### src/rtl/fifo_pkg.sv
// Shared defaults for the parameterised synchronous FIFO, and a ceil(log2) helper
// that the top level uses to validate its address width.
package fifo_pkg;

   localparam int DEF_BITS       = 12;
   localparam int DEF_WORD_DEPTH = 8;
   localparam int DEF_ADDR_WIDTH = 3;
   localparam int DEF_AF_LEVEL   = 6;
   localparam int DEF_AE_LEVEL   = 2;

   function automatic int clog2(input int value);
      int r;
      r = 0;
      for (int v = value - 1; v > 0; v = v >> 1) begin
         r = r + 1;
      end
      return r;
   endfunction

endpackage

### src/rtl/fifo_mem.sv
// FIFO storage: 1-write/1-read register array, write on the rising edge, asynchronous read.
// There is no reset; the controller's pointers decide which words are valid.
module fifo_mem #(
   parameter int BITS  = 12,
   parameter int DEPTH = 8,
   parameter int AW    = 3
) (
   input  logic            clk,
   input  logic            i_we,
   input  logic [AW-1:0]   i_waddr,
   input  logic [BITS-1:0] i_wdata,
   input  logic [AW-1:0]   i_raddr,
   output logic [BITS-1:0] o_rdata
);

   logic [BITS-1:0] r_mem [DEPTH];

   always_ff @(posedge clk) begin
      if (i_we) begin
         r_mem[i_waddr] <= i_wdata;
      end
   end

   assign o_rdata = r_mem[i_raddr];

endmodule

### src/rtl/sync_fifo_param.sv
// Single-clock FIFO with registered status flags, overflow/underflow pulses and
// selectable output mode: registered read data (FWFT=0) or first-word-fall-through (FWFT=1).
module sync_fifo_param
   import fifo_pkg::*;
#(
   parameter int BITS       = DEF_BITS,
   parameter int word_depth = DEF_WORD_DEPTH,
   parameter int addr_width = DEF_ADDR_WIDTH,
   parameter int AF_LEVEL   = DEF_AF_LEVEL,
   parameter int AE_LEVEL   = DEF_AE_LEVEL,
   parameter int FWFT       = 0
) (
   input  logic                  clk,
   input  logic                  rst,
   input  logic                  write,
   input  logic                  read,
   input  logic [BITS-1:0]       data_in,
   output logic [BITS-1:0]       data_out,
   output logic                  ready,
   output logic                  full,
   output logic                  empty,
   output logic                  almost_full,
   output logic                  almost_empty,
   output logic [addr_width:0]   count,
   output logic                  overflow,
   output logic                  underflow
);

   if (addr_width != clog2(word_depth)) begin : g_bad_cfg
      $error("sync_fifo_param: addr_width must equal log2(word_depth)");
   end

   localparam logic [addr_width-1:0] LAST_PTR  = addr_width'(word_depth - 1);
   localparam logic [addr_width:0]   DEPTH_CNT = (addr_width + 1)'(word_depth);
   localparam logic [31:0]           AF_U      = 32'(AF_LEVEL);
   localparam logic [31:0]           AE_U      = 32'(AE_LEVEL);
   localparam bit                    AF_EN     = (AF_LEVEL <= word_depth);
   localparam bit                    AF_RST    = (AF_LEVEL == 0);

   logic [addr_width-1:0] r_wr_ptr;
   logic [addr_width-1:0] r_rd_ptr;
   logic [addr_width:0]   r_count;
   logic                  r_full;
   logic                  r_empty;
   logic                  r_almost_full;
   logic                  r_almost_empty;
   logic                  r_overflow;
   logic                  r_underflow;

   logic                  w_rd_acc;
   logic                  w_wr_acc;
   logic [addr_width:0]   w_cnt_nxt;
   logic [BITS-1:0]       w_head;

   // A write into a full FIFO is still accepted when a read frees a slot in the same cycle.
   assign w_rd_acc = read & ~r_empty;
   assign w_wr_acc = write & (~r_full | w_rd_acc);

   always_comb begin
      w_cnt_nxt = r_count;
      case ({w_wr_acc, w_rd_acc})
         2'b10:   w_cnt_nxt = r_count + 1'b1;
         2'b01:   w_cnt_nxt = r_count - 1'b1;
         default: w_cnt_nxt = r_count;
      endcase
   end

   fifo_mem #(
      .BITS  (BITS),
      .DEPTH (word_depth),
      .AW    (addr_width)
   ) u_mem (
      .clk     (clk),
      .i_we    (w_wr_acc),
      .i_waddr (r_wr_ptr),
      .i_wdata (data_in),
      .i_raddr (r_rd_ptr),
      .o_rdata (w_head)
   );

   // Flags are computed from the next count so they update on the same edge as count.
   always_ff @(posedge clk or posedge rst) begin
      if (rst) begin
         r_wr_ptr       <= '0;
         r_rd_ptr       <= '0;
         r_count        <= '0;
         r_full         <= 1'b0;
         r_empty        <= 1'b1;
         r_almost_full  <= AF_RST;
         r_almost_empty <= 1'b1;
         r_overflow     <= 1'b0;
         r_underflow    <= 1'b0;
      end else begin
         if (w_wr_acc) begin
            r_wr_ptr <= (r_wr_ptr == LAST_PTR) ? '0 : r_wr_ptr + 1'b1;
         end
         if (w_rd_acc) begin
            r_rd_ptr <= (r_rd_ptr == LAST_PTR) ? '0 : r_rd_ptr + 1'b1;
         end
         r_count        <= w_cnt_nxt;
         r_full         <= (w_cnt_nxt == DEPTH_CNT);
         r_empty        <= (w_cnt_nxt == '0);
         r_almost_full  <= AF_EN && (32'(w_cnt_nxt) >= AF_U);
         r_almost_empty <= (32'(w_cnt_nxt) <= AE_U);
         r_overflow     <= write & ~w_wr_acc;
         r_underflow    <= read & ~w_rd_acc;
      end
   end

   if (FWFT != 0) begin : g_fwft
      // Gate with empty so a stale head word is never presented, including during reset.
      assign data_out = r_empty ? '0 : w_head;
      assign ready    = ~r_empty;
   end else begin : g_std
      logic [BITS-1:0] r_data_out;
      logic            r_ready;

      always_ff @(posedge clk or posedge rst) begin
         if (rst) begin
            r_data_out <= '0;
            r_ready    <= 1'b0;
         end else begin
            r_ready <= w_rd_acc;
            if (w_rd_acc) begin
               r_data_out <= w_head;
            end
         end
      end

      assign data_out = r_data_out;
      assign ready    = r_ready;
   end

   assign full         = r_full;
   assign empty        = r_empty;
   assign almost_full  = r_almost_full;
   assign almost_empty = r_almost_empty;
   assign count        = r_count;
   assign overflow     = r_overflow;
   assign underflow    = r_underflow;

endmodule

### config.mk
export PLATFORM = asap7
export DESIGN_NAME = sync_fifo_param
export DESIGN_NICKNAME = d
export VERILOG_FILES = /design/src/rtl/fifo_pkg.sv /design/src/rtl/fifo_mem.sv /design/src/rtl/sync_fifo_param.sv
export SDC_FILE = /design/constraint.sdc
export NUM_CORES = 1
export LEC_CHECK = 0
export ABC_AREA = 0
export BUFFER_PORTS_ARGS = -buffer_cell BUFx2_ASAP7_75t_R
export CAP_MARGIN = 15
export CORE_MARGIN = 0.5
export CORE_UTILIZATION = 43
export CORNER = TC
export CTS_BUF_LIST = BUFx4_ASAP7_75t_R BUFx8_ASAP7_75t_R BUFx16f_ASAP7_75t_R
export DETAILED_ROUTE_END_ITERATION = 12
export GPL_TIMING_DRIVEN = 0
export PLACE_DENSITY_LB_ADDON = 0.05
export SLEW_MARGIN = 15
export SYNTH_ARGS = -nofsm -noshare
export SYNTH_HDL_FRONTEND = slang
export SYNTH_SLANG_ARGS = --single-unit
### constraint.sdc
# times in ps, capacitances in fF
create_clock -name clk -period 460 [get_ports clk]
set_clock_uncertainty 15 [all_clocks]
set_input_delay 92 -clock clk [delete_from_list [all_inputs] [get_ports clk]]
set_output_delay 92 -clock clk [all_outputs]
set_load 1 [all_outputs]
## After elaboration in Yosys (flattened, before gate mapping)

Memory sizes are Yosys's and may differ from the RTL's. A register that Yosys moved wholly into a read port is not among the register bits.
Cells that the tools add are included.

| word-level totals | value |
|---|---|
| register bits after elaboration | 17 |
| bits in writable memories | 96 |
| input bits | 16 |
| output and inout port bits | 23 |
| word-level logic and storage cells | 37 |
| memories kept | 1 |

| operators by class | value |
|---|---|
| add/subtract/negate cells | 4 |
| $lt $le $gt $ge | 2 |
| eq/ne operators | 5 |
| multiplexer cells | 5 |
| bitwise operators | 9 |
| reduce and logical (&&, ||, !) cells | 1 |

Memories:

| memory | depth | width | read ports | clocked after memory_dff | wr ports | RTL line | text |
|---|---|---|---|---|---|---|---|
| u_mem.r_mem | 8 | 12 | 1 | 1 | 1 | fifo_mem.sv:16 | `logic [BITS-1:0] r_mem [DEPTH];` |

Operators by type and width:

| cell | number |
|---|---|
| $pmux 4 s2 | 1 |
| $add 3x1->3 const B | 2 |
| $eq 3x3->1 const B | 2 |
| $mux 3 | 2 |
| $add 4x1->4 const B | 1 |
| $and 1x1->1 | 4 |
| $eq 4x4->1 const B | 1 |
| $ge 4x3->1 const B | 1 |
| $le 4x2->1 const B | 1 |
| $logic_not 4->1 | 1 |
| $not 1->1 | 4 |
| $sub 4x1->4 const B | 1 |
| $eq 2x1->1 const B | 1 |
| $eq 2x2->1 const B | 1 |
| $mux 1 | 2 |
| $or 1x1->1 | 1 |

## Depth between registers and ports, before layout

Gate-level depths: netlist of run 1.

| logic depth | value |
|---|---|
| depth in word-level cells | 7 |
| gate-level depth with buffers | 10 |
| depth with buffers taken out | 10 |

## Cells and area by module

From an unflattened synthesis of run 1, not the netlist that was laid out.

| second synthesis, totals | value |
|---|---|
| cell total of the unflattened synthesis | 636 |
| area total of the unflattened synthesis | 84.127 um^2 |

Modules (own cells, without submodules):

| module | instances | cells an instance | area each (um^2) | sequential area each (um^2) |
|---|---|---|---|---|
| fifo_mem | 1 | 501 | 64.108 | 27.994 |
| sync_fifo_param | 1 | 135 | 20.018 | 10.993 |

## Worst setup path before layout of run 1

OpenSTA, ideal clock, no wires.

| path | value |
|---|---|
| path kind | input -> register |
| start point | in read |
| end point | reg r_almost_full, in the netlist almost_full |
| library setup time | 19.2 ps |
| arrival time | 316.4 ps |
| slack | 109.4 ps |
| cell stages on the path | 10 |
| path buffers | 0 |
| cell sequence | NAND2x2 INVx4 NAND2x1 INVx1 FAx1 INVx1 OR3x1 AND3x1 NOR2x1 AO21x1 |

| on the way | value |
|---|---|
| word-level cells in the longest chain between the ends | 6 |

RTL lines:

| what | RTL line | text |
|---|---|---|
| start: declaration | sync_fifo_param.sv:16 | `input logic read,` |
| $and 1x1->1 (*) | sync_fifo_param.sv:56 | `assign w_rd_acc = read & ~r_empty;` |
| $or 1x1->1 | sync_fifo_param.sv:57 | `assign w_wr_acc = write & (~r_full \| w_rd_acc);` |
| $and 1x1->1 | sync_fifo_param.sv:57 |  |
| $eq 2x1->1 or $eq 2x2->1 (tied branches) | sync_fifo_param.sv:61 | `case ({w_wr_acc, w_rd_acc})` |
| $pmux 4 s2 (*) | sync_fifo_param.sv:61 |  |
| named net w_cnt_nxt[2] | sync_fifo_param.sv:52 | `logic [addr_width:0] w_cnt_nxt;` |
| $ge 4x3->1 (*) | sync_fifo_param.sv:103 | `r_almost_full <= AF_EN && (32'(w_cnt_nxt) >= AF_U);` |
| end signal: assignment | sync_fifo_param.sv:103 |  |
| end: declaration | sync_fifo_param.sv:45 | `logic r_almost_full;` |

The timed path passes the listed nets; every way through them passes the cells marked *.
A chain may end at the register's enable or synchronous reset.

## Final worst setup path of run 1

| path | value |
|---|---|
| start point | reg r_empty, in the netlist empty |
| end point | reg r_almost_full, in the netlist almost_full |

| on the way | value |
|---|---|
| word-level cells in the longest chain between the ends | 7 |

RTL lines:

| what | RTL line | text |
|---|---|---|
| start: declaration | sync_fifo_param.sv:44 | `logic r_empty;` |
| start signal: assignment | sync_fifo_param.sv:102 | `r_empty <= (w_cnt_nxt == '0);` |
| $not 1->1 (*) | sync_fifo_param.sv:56 |  |
| $and 1x1->1 (*) | sync_fifo_param.sv:56 |  |
| $or 1x1->1 | sync_fifo_param.sv:57 |  |
| $and 1x1->1 | sync_fifo_param.sv:57 |  |
| $eq 2x1->1 or $eq 2x2->1 (tied branches) | sync_fifo_param.sv:61 |  |
| $pmux 4 s2 (*) | sync_fifo_param.sv:61 |  |
| named net w_cnt_nxt[2] | sync_fifo_param.sv:52 |  |
| $ge 4x3->1 (*) | sync_fifo_param.sv:103 |  |

Marked as above.

==> results of run 1 <==
## sequential cells by signal (all words and copies together) (netlist names)
| register | flops |
|---|---|
| u_mem.r_mem | 96 |
| data_out | 12 |
| count | 4 |
| r_rd_ptr | 3 |
| r_wr_ptr | 3 |
| almost_empty | 1 |
| almost_full | 1 |
| empty | 1 |
| full | 1 |
| overflow | 1 |
| ready | 1 |
| underflow | 1 |
## cells in the mapped netlist
cell type / instances
AO22x1: 1
XNOR2x2: 6
AND3x1: 2
OR5x1: 12
NAND2x2: 1
OAI22x1: 1
DFFASRHQNx1: 29
AOI211x1: 25
AND4x1: 3
AND2x2: 30
FAx1: 1
INVx4: 1
OR3x1: 11
AO21x1: 27
OA221x2: 1
NAND2x1: 102
BUFx2: 31
OA33x2: 1
TIEHIx1: 1
OAI21x1: 1
BUFx3: 11
AOI21x1: 2
OR2x6: 1
NOR3x1: 1
NOR2x1: 28
DFFHQNx1: 96
OR2x2: 1
OA211x2: 24
OA21x2: 85
INVx1: 58
## per-stage QoR
step                      worst slack, ps  cell area [um^2]  hold WS (ps)  cells  power [mW]
after global placement               52.4              89.6          49.3    762        1.43
after CTS                            75.3              96.6          5.47    795        1.87
final                                74.1              97.0          6.96    799        1.87
after floorplan                       109              83.9          48.0    622        1.31
after detailed placement             48.7              89.6          49.2    762        1.43
after global routing                 60.8              97.0          3.66    799        1.93
## power breakdown
| part | total (mW) | switching (mW) | internal, mW |
|---|---|---|---|
| combinational | 0.722 | 0.339 | 0.383 |
| sequential | 0.702 | 0.109 | 0.593 |
| clock | 0.443 | 0.146 | 0.297 |
## layout make-up
| type | instances | area [um^2] |
|---|---|---|
| fill | 967 | 93.3 |
| sequential | 125 | 39.0 |
| multi-input combinational | 367 | 37.8 |
| clock buffer | 24 | 6.39 |
| timing repair buffer | 44 | 3.35 |
| buffer | 42 | 3.22 |
| tap | 102 | 2.97 |
| inverter | 59 | 2.62 |
| tie | 29 | 1.27 |
| clock inverter | 7 | 0.437 |
## cells by family after synthesis
| kind of cell | synth area share |
|---|---|
| DFF | 0.472 |
| and+or+nand+nor | 0.211 |
| other | 0.000529 |
| adders and majority gates | 0.00247 |
| buffers and inverters | 0.0707 |
| AOI/OAI and AO/OA | 0.232 |
| xor gates and xnor gates | 0.0116 |
## path summary, 6_finish.rpt
kind                                               end  slack [ps]  cells past startpoint
hold / removal             u_mem.r_mem[0][9]$_DFFE_PP_           7                      2
setup reg to reg                 almost_full$_DFF_PP0_          74                     10
min in group asynchronous      data_out[5]$_DFFE_PP0P_          16                      4
max in group asynchronous              empty$_DFF_PP1_         307                      6
hold reg to reg            u_mem.r_mem[5][4]$_DFFE_PP_          50                      2
setup / recovery                 almost_full$_DFF_PP0_          74                     10
## worst max-delay path: cells and delay by family, from the launching register on
kind            cells  cell delay, ps
buf+inv             3              57
fa+ha+maj           1              30
compound gates      1              24
flops               1              75
simple gates        5             159
## layer usage
| metal | wire length [um] | GRT usage |
|---|---|---|
| M2 | 752 | 0.236 |
| M3 | 797 | 0.183 |
| M4 | 91 | 0.0273 |
| M5 | 24 | 0.0209 |
| M6 | 0 | 0 |
| M7 | 0 | 0 |
==> metrics.yaml, run 1 <==
die_w_um: 14.9
crit_path_end_kind: "register"
period_minus_slack_ps: 386
worst_pin_slew_ps: 105
synth_top_area_cell: "DFFHQNx1"
critPathLaunch: "empty$_DFF_PP1_"
grt_remaining_overflow: 0
holdBufCountCts: 2
path_common_cell: "INVx1"
gp_congestion: 0.572
routed_wl_um: 1670
rsz0062_at_grt: "no"
grt_max_degree: 30
arrival_ps: 454
power.density_nw_per_um2: 19200
ir_worst_vdd_uv: 4010
diodes: 0
grt_pass1_vias: 5035
clock.fmax_ghz: 2.59
die_h_um: 14.9
avgSynthCellArea_um2: 0.139
rows: 51
cts_setup_buffers: 0
grt_usage: 0.0954
cp_slowest_cell: "DFFASRHQNx1"
finalHoldViolCount: 0
mostFrequentLayoutCells: "102 x NAND2x1, 96 x DFFHQNx1, 85 x OA21x2"
slew_headroom: 0.672
synthesis.instances: 594
fin_nets: 702
worstReg2RegStart: "empty$_DFF_PP1_"
port-buffer-count: 38
vias: 5342
die_area_um2: 221
io_pins: 39
clockBufferDepth: 2
drive_above_1_share: 0.385
crit_type: "reg2reg"
final_common_cell: "NAND2x1"
cts_tree: "done"
dr.pass1.iters: 2
insertion_delay_ps: 106
yosysWarningCount: 1
cts_max_level: 4
crit_chain: "NAND2x2 -> INVx4 -> NAND2x1 -> INVx1 -> FAx1 -> INVx1 -> OR3x1 -> AND3x1 -> NOR2x1 -> AO21x1"
ys_seq_area_frac: 0.472
grt_pass1_wl_um: 2600
cts.clk_slew.worst_paths_ps: 13
critPathMaxFanout: 9
ys_ff_latch: 125
drt_iter0_markers: 76
hold_start: "data_in[9]"
ys_top_cells_by_area: "DFFHQNx1 34%, DFFASRHQNx1 13%, NAND2x1 11%"
core_um2: 190
utilization: 0.510
start_util: 0.434
status: "completed"
drc: 0
syn_to_final_growth_pct: 17.4
ys_types: 30
p_leak_nw: 77.1
max_cap_violations: 0
clock-root-buffer: "BUFx4"
setup_violations: 0
routedWlPerCell_um: 2.09
viasPerCell: 6.69
numCtsBuffers: 17
worstHoldPathType: "in2reg"
cpPeakStageDelay_ps: 75
setup-tns-final_ps: 0
syn_area_um2: 82.7
cts_resized: 0
synth.top_cell.area_share: 0.339
crit_path_start_kind: "register"
ant_nets: 0
required_ps: 528
maxSlewViolCount: 0
clkSinkCount: 125
dp_hpwl_um: 1240
post-route-period-util: 0.839
No activity file was read; power rests on OpenSTA's default activity.
==> inputs of run 2 (changes only) <==
Settings changed: ABC_AREA 0 to 1.
Clock period 460 ps to 360 ps, I/O delays scaled along.
==> metrics.yaml, run 2 <==
clock.fmax_ghz: 2.96
dr.pass1.iters: 3
mostFrequentLayoutCells: "106 x NAND2x1, 103 x OAI21x1, 96 x DFFHQNx1"
ys_top_cells_by_area: "DFFHQNx1 31%, OAI21x1 13%, DFFASRHQNx1 12%"
cts_resized: 0
ys_ff_latch: 125
drc: 0
die_w_um: 15.4
cts.clk_slew.worst_paths_ps: 14
finalHoldViolCount: 0
drive_above_1_share: 0.234
p_leak_nw: 86.3
synth_flop_cell: "DFFHQNx1"
routed_wl_um: 1930
fin_nets: 764
largest-register: "u_mem.r_mem"
grt_usage: 0.102
synth_comb_area_leader: "compound AO/OA/AOI/OAI gates"
clkSinkCount: 125
yosysMostFrequentCell: "NAND2x1"
setup_violations: 0
post-route-period-util: 0.938
final_common_cell: "NAND2x1"
cts_max_level: 4
clock-root-buffer: "BUFx4"
viasPerCell: 6.70
insertion_delay_ps: 107
vias: 5803
setup-tns-final_ps: 0
synth-simple-area-share: 0.187
max_cap_violations: 0
critPathMaxFanout: 4
placed_area_um2: 95.5
design_area_um2: 104
async_flop_share: 0.232
routedWlPerCell_um: 2.22
worstHoldPathType: "in2reg"
largest_register_ffs: 96
synthesis.instances: 651
start_util: 0.435
ys_types: 28
grt_pass1_wl_um: 2940
numCtsBuffers: 17
required_ps: 273
worst_pin_slew_ps: 105
ys_top_cells_by_count: "106 x NAND2x1, 103 x OAI21x1, 96 x DFFHQNx1"
dp_hpwl_um: 1370
syn_to_final_growth_pct: 17.2
avgSynthCellArea_um2: 0.137
die_area_um2: 237
synth.top_cell.area_share: 0.314
ys_seq_area_frac: 0.437
ir_worst_vdd_uv: 5360
yosysWarningCount: 1
diodes: 0
status: "completed"
rows: 53
rsz0062_at_grt: "no"
synth_top_area_cell: "DFFHQNx1"
nFillCells: 1072
grt_remaining_overflow: 0
synth_fa_ha_area_frac: 0.00229
io_pins: 39
crit_type: "reg2out"
cts_tree: "done"
crit_path_end_kind: "output pin"
maxSlewViolCount: 0
syn_area_um2: 89.1
period_minus_slack_ps: 338
gp_congestion: 0.544
grt_pass1_vias: 5447
drt_iter0_markers: 110
synth_xor_xnor_area_share: 0.0126
clockBufferDepth: 2
port-buffer-count: 25
synth_compound_area_frac: 0.255
grt_max_degree: 17
slew_headroom: 0.671
ant_nets: 0
core_um2: 205
power.density_nw_per_um2: 23800
crit_path_start_kind: "register"
die_h_um: 15.4
arrival_ps: 251
==> run 2: area by class of cell <==
type / instances / area (um^2) / share of cell area
clock inverter: 11 / 0.889 / 0.00852
timing repair buffer: 49 / 3.72 / 0.0356
buffer: 54 / 5.80 / 0.0556
tie: 29 / 1.27 / 0.0121
sequential: 125 / 39.0 / 0.373
tap: 106 / 3.09 / 0.0296
multi-input combinational: 390 / 40.7 / 0.390
inverter: 81 / 3.57 / 0.0342
clock buffer: 21 / 6.37 / 0.0610
==> run 2: kinds of logic (layout without fill, tap and decap cells) <==
| family | after synthesis | after routing |
|---|---|---|
| flops | 125 | 125 |
| compound gates | 201 | 201 |
| other cells | 1 | 29 |
| simple gates | 181 | 181 |
| buf+inv | 135 | 216 |
| xor+xnor | 7 | 7 |
| fa+ha+maj | 1 | 1 |
==> run 2: report_power, final <==
group / internal (mW) / total, mW / switching, mW
logic: 0.420 / 0.943 / 0.522
registers: 0.787 / 0.941 / 0.154
clock network: 0.393 / 0.603 / 0.211
total: 1.60 / 2.49 / 0.888
==> run 2: timing repair <==
action                    CTS  global route
setup buffers               0             0
hold endpoints to repair  109             6
hold buffers               18             4
==> run 2: critical path, stage by stage (launching register included) <==
cell         delay [ps]
DFFASRHQNx1          77
INVx1                39
BUFx2                29
==> run 2: per-stage QoR <==
| stage | power [mW] | worst slack [ps] | utilization | instances | hold slack [ps] |
|---|---|---|---|---|---|
| after floorplan | 1.72 | 43.4 | - | 679 | 34.3 |
| after global placement | 1.89 | 20.1 | 0.465 | 810 | 35.4 |
| after detailed placement | 1.90 | 15.4 | 0.467 | 812 | 36.1 |
| after CTS | 2.50 | 19.7 | 0.508 | 862 | 0.266 |
| after global routing | 2.57 | 11.7 | 0.510 | 866 | 0.169 |
| final | 2.49 | 22.4 | 0.510 | 866 | 3.74 |
==> run 2: worst paths after layout <==
check                                            start                     endpoint  slack, ps  cells after the start
setup / recovery                    count[0]$_DFF_PP0_                     count[0]         22                      2
hold / removal                              data_in[5]  u_mem.r_mem[2][5]$_DFFE_PP_          4                      4
setup reg to reg                       empty$_DFF_PP1_               full$_DFF_PP0_         26                      8
hold reg to reg            u_mem.r_mem[5][1]$_DFFE_PP_  u_mem.r_mem[5][1]$_DFFE_PP_         36                      1
max in group asynchronous                          rst              empty$_DFF_PP1_        207                      6
min in group asynchronous                          rst      data_out[6]$_DFFE_PP0P_          6                      4
==> run 2: routing by layer <==
| layer | global-route usage | routed length (um) |
|---|---|---|
| M7 | 0 | 0 |
| M5 | 0.0264 | 37 |
| M3 | 0.202 | 950 |
| M2 | 0.245 | 836 |
| M6 | 0 | 0 |
| M4 | 0.0230 | 101 |
==> inputs of run 3 (changes only) <==
Settings changed: RECOVER_POWER set to 50.
==> metrics.yaml, run 3 (same netlist as run 2, synthesis figures left out) <==
status: "completed"
largest-register: "u_mem.r_mem"
placed_area_um2: 95.5
rrSetupSlack_ps: 16
mostFrequentLayoutCells: "106 x NAND2x1, 103 x OAI21x1, 96 x DFFHQNx1"
maxSlewViolCount: 0
start_util: 0.435
grt_remaining_overflow: 0
final_common_cell: "NAND2x1"
period_minus_slack_ps: 344
intPower_mw: 1.59
p_seq_frac: 0.380
die_area_um2: 237
p_leak_nw: 84.0
setup_violations: 0
rsz0062_at_grt: "no"
core_um2: 205
syn_to_final_growth_pct: 16.2
switchingPower_uw: 886
diodes: 0
insertion_delay_ps: 107
hold_path_end: "u_mem.r_mem[3][5]$_DFFE_PP_"
cts_max_level: 4
gp_congestion: 0.544
slew_headroom: 0.671
crit_type: "reg2reg"
dr.pass1.iters: 5
drive_above_1_share: 0.233
clock.fmax_ghz: 2.91
clkSinkCount: 125
setup-tns-final_ps: 0
clock-root-buffer: "BUFx4"
drt_iter0_markers: 126
switching_share: 0.358
viasPerCell: 6.66
power.density_nw_per_um2: 23900
layout.cells.non_filler: 866
fin_nets: 764
hold_start: "data_in[5]"
drc: 0
crit_path_end_kind: "register"
clock_power_share: 0.244
io_pins: 39
max_cap_violations: 0
crit_path_start_kind: "register"
largest_register_ffs: 96
worstReg2RegStart: "empty$_DFF_PP1_"
grt_usage: 0.102
design_area_um2: 104
finalHoldViolCount: 0
arrival_ps: 424
numCtsBuffers: 17
rr_worst_depth: 8
grt_pass1_vias: 5447
cts.clk_slew.worst_paths_ps: 14
r2r-end: "u_mem.r_mem[6][10]$_DFFE_PP_"
worst_pin_slew_ps: 105
ir_worst_vdd_uv: 5340
power_frac_comb: 0.376
die_h_um: 15.4
routedWlPerCell_um: 2.22
die_w_um: 15.4
cts_tree: "done"
required_ps: 440
port-buffer-count: 25
vias: 5769
dp_hpwl_um: 1370
dpl.cell_count: 812
holdPathStages: 4
rows: 53
critPathMaxFanout: 10
p_total_mw: 2.48
ant_nets: 0
clockBufferDepth: 2
worstHoldPathType: "in2reg"
routed_wl_um: 1920
grt_pass1_wl_um: 2940
post-route-period-util: 0.955
grt_max_degree: 17
cts_setup_buffers: 0
## run 3: changes by cell type in the layout (fill, tap and decap cells not counted)
| cell | change |
|---|---|
| BUFx2 | +14 |
| BUFx6f | -8 |
| BUFx4f | -5 |
| AO21x1 | +1 |
| AO21x2 | -1 |
| BUFx3 | -1 |
## run 3: worst max-delay path: stages, from the launching register on
cell	delay [ps]
DFFASRHQNx1	82
NAND2x2	32
AO21x1	46
NOR2x1	27
AND3x1	23
BUFx6f	21
BUFx2	42
NAND2x1	25
OAI21x1	13
## run 3: worst max path at each step
| stage | startpoint | end | depth (start not counted) |
|---|---|---|---|
| floorplan | empty$_DFF_PP1_ | empty$_DFF_PP1_ | 8 |
| global placement | read | empty$_DFF_PP1_ | 9 |
| detailed placement | read | full$_DFF_PP0_ | 9 |
| CTS | count[0]$_DFF_PP0_ | count[0] | 2 |
| global route | empty$_DFF_PP1_ | u_mem.r_mem[6][10]$_DFFE_PP_ | 8 |
| finish | empty$_DFF_PP1_ | u_mem.r_mem[6][10]$_DFFE_PP_ | 8 |
## run 3: area by class of cell
type | count | area (um^2)
multi-input cells | 390 | 40.7
clock buffers | 21 | 6.37
repair buffers | 49 | 3.57
inverters | 81 | 3.57
tie cells | 29 | 1.27
flip-flops and latches | 125 | 39.0
plain buffers | 54 | 5.13
clock inverters | 11 | 0.889
fillers | 1088 | 101
well taps | 106 | 3.09
## run 3: power by group through the flow
stage | clock network [mW] | logic (mW) | registers [mW]
after CTS | 0.609 | 0.947 | 0.942
after floorplan | 0 | 0.786 | 0.937
final | 0.604 | 0.931 | 0.941
after global placement | 0 | 0.934 | 0.952
after global routing | 0.624 | 0.982 | 0.953
after detailed placement | 0 | 0.942 | 0.956
## run 3: per-layer routing
layer | global-route usage | up-vias | wire length, um
M3 | 0.202 | 235 | 948
M7 | 0 | - | 0
M5 | 0.0264 | 0 | 37
M1 | - | 2244 | -
M6 | 0 | 0 | 0
M2 | 0.245 | 3250 | 843
M4 | 0.0230 | 40 | 95
## run 3: through the flow
| stage | setup WS (ps) | utilization | hold WS, ps |
|---|---|---|---|
| after floorplan | 43.4 | - | 34.3 |
| after global placement | 20.1 | 0.465 | 35.4 |
| after detailed placement | 15.4 | 0.467 | 36.1 |
| after CTS | 19.7 | 0.508 | 0.266 |
| after global routing | 7.11 | 0.506 | 0.169 |
| final | 16.3 | 0.506 | 3.71 |
## run 3: repair_timing
action	in CTS	in global routing
hold buffers	18	4
resized for setup	0	0
hold endpoints to repair	109	6
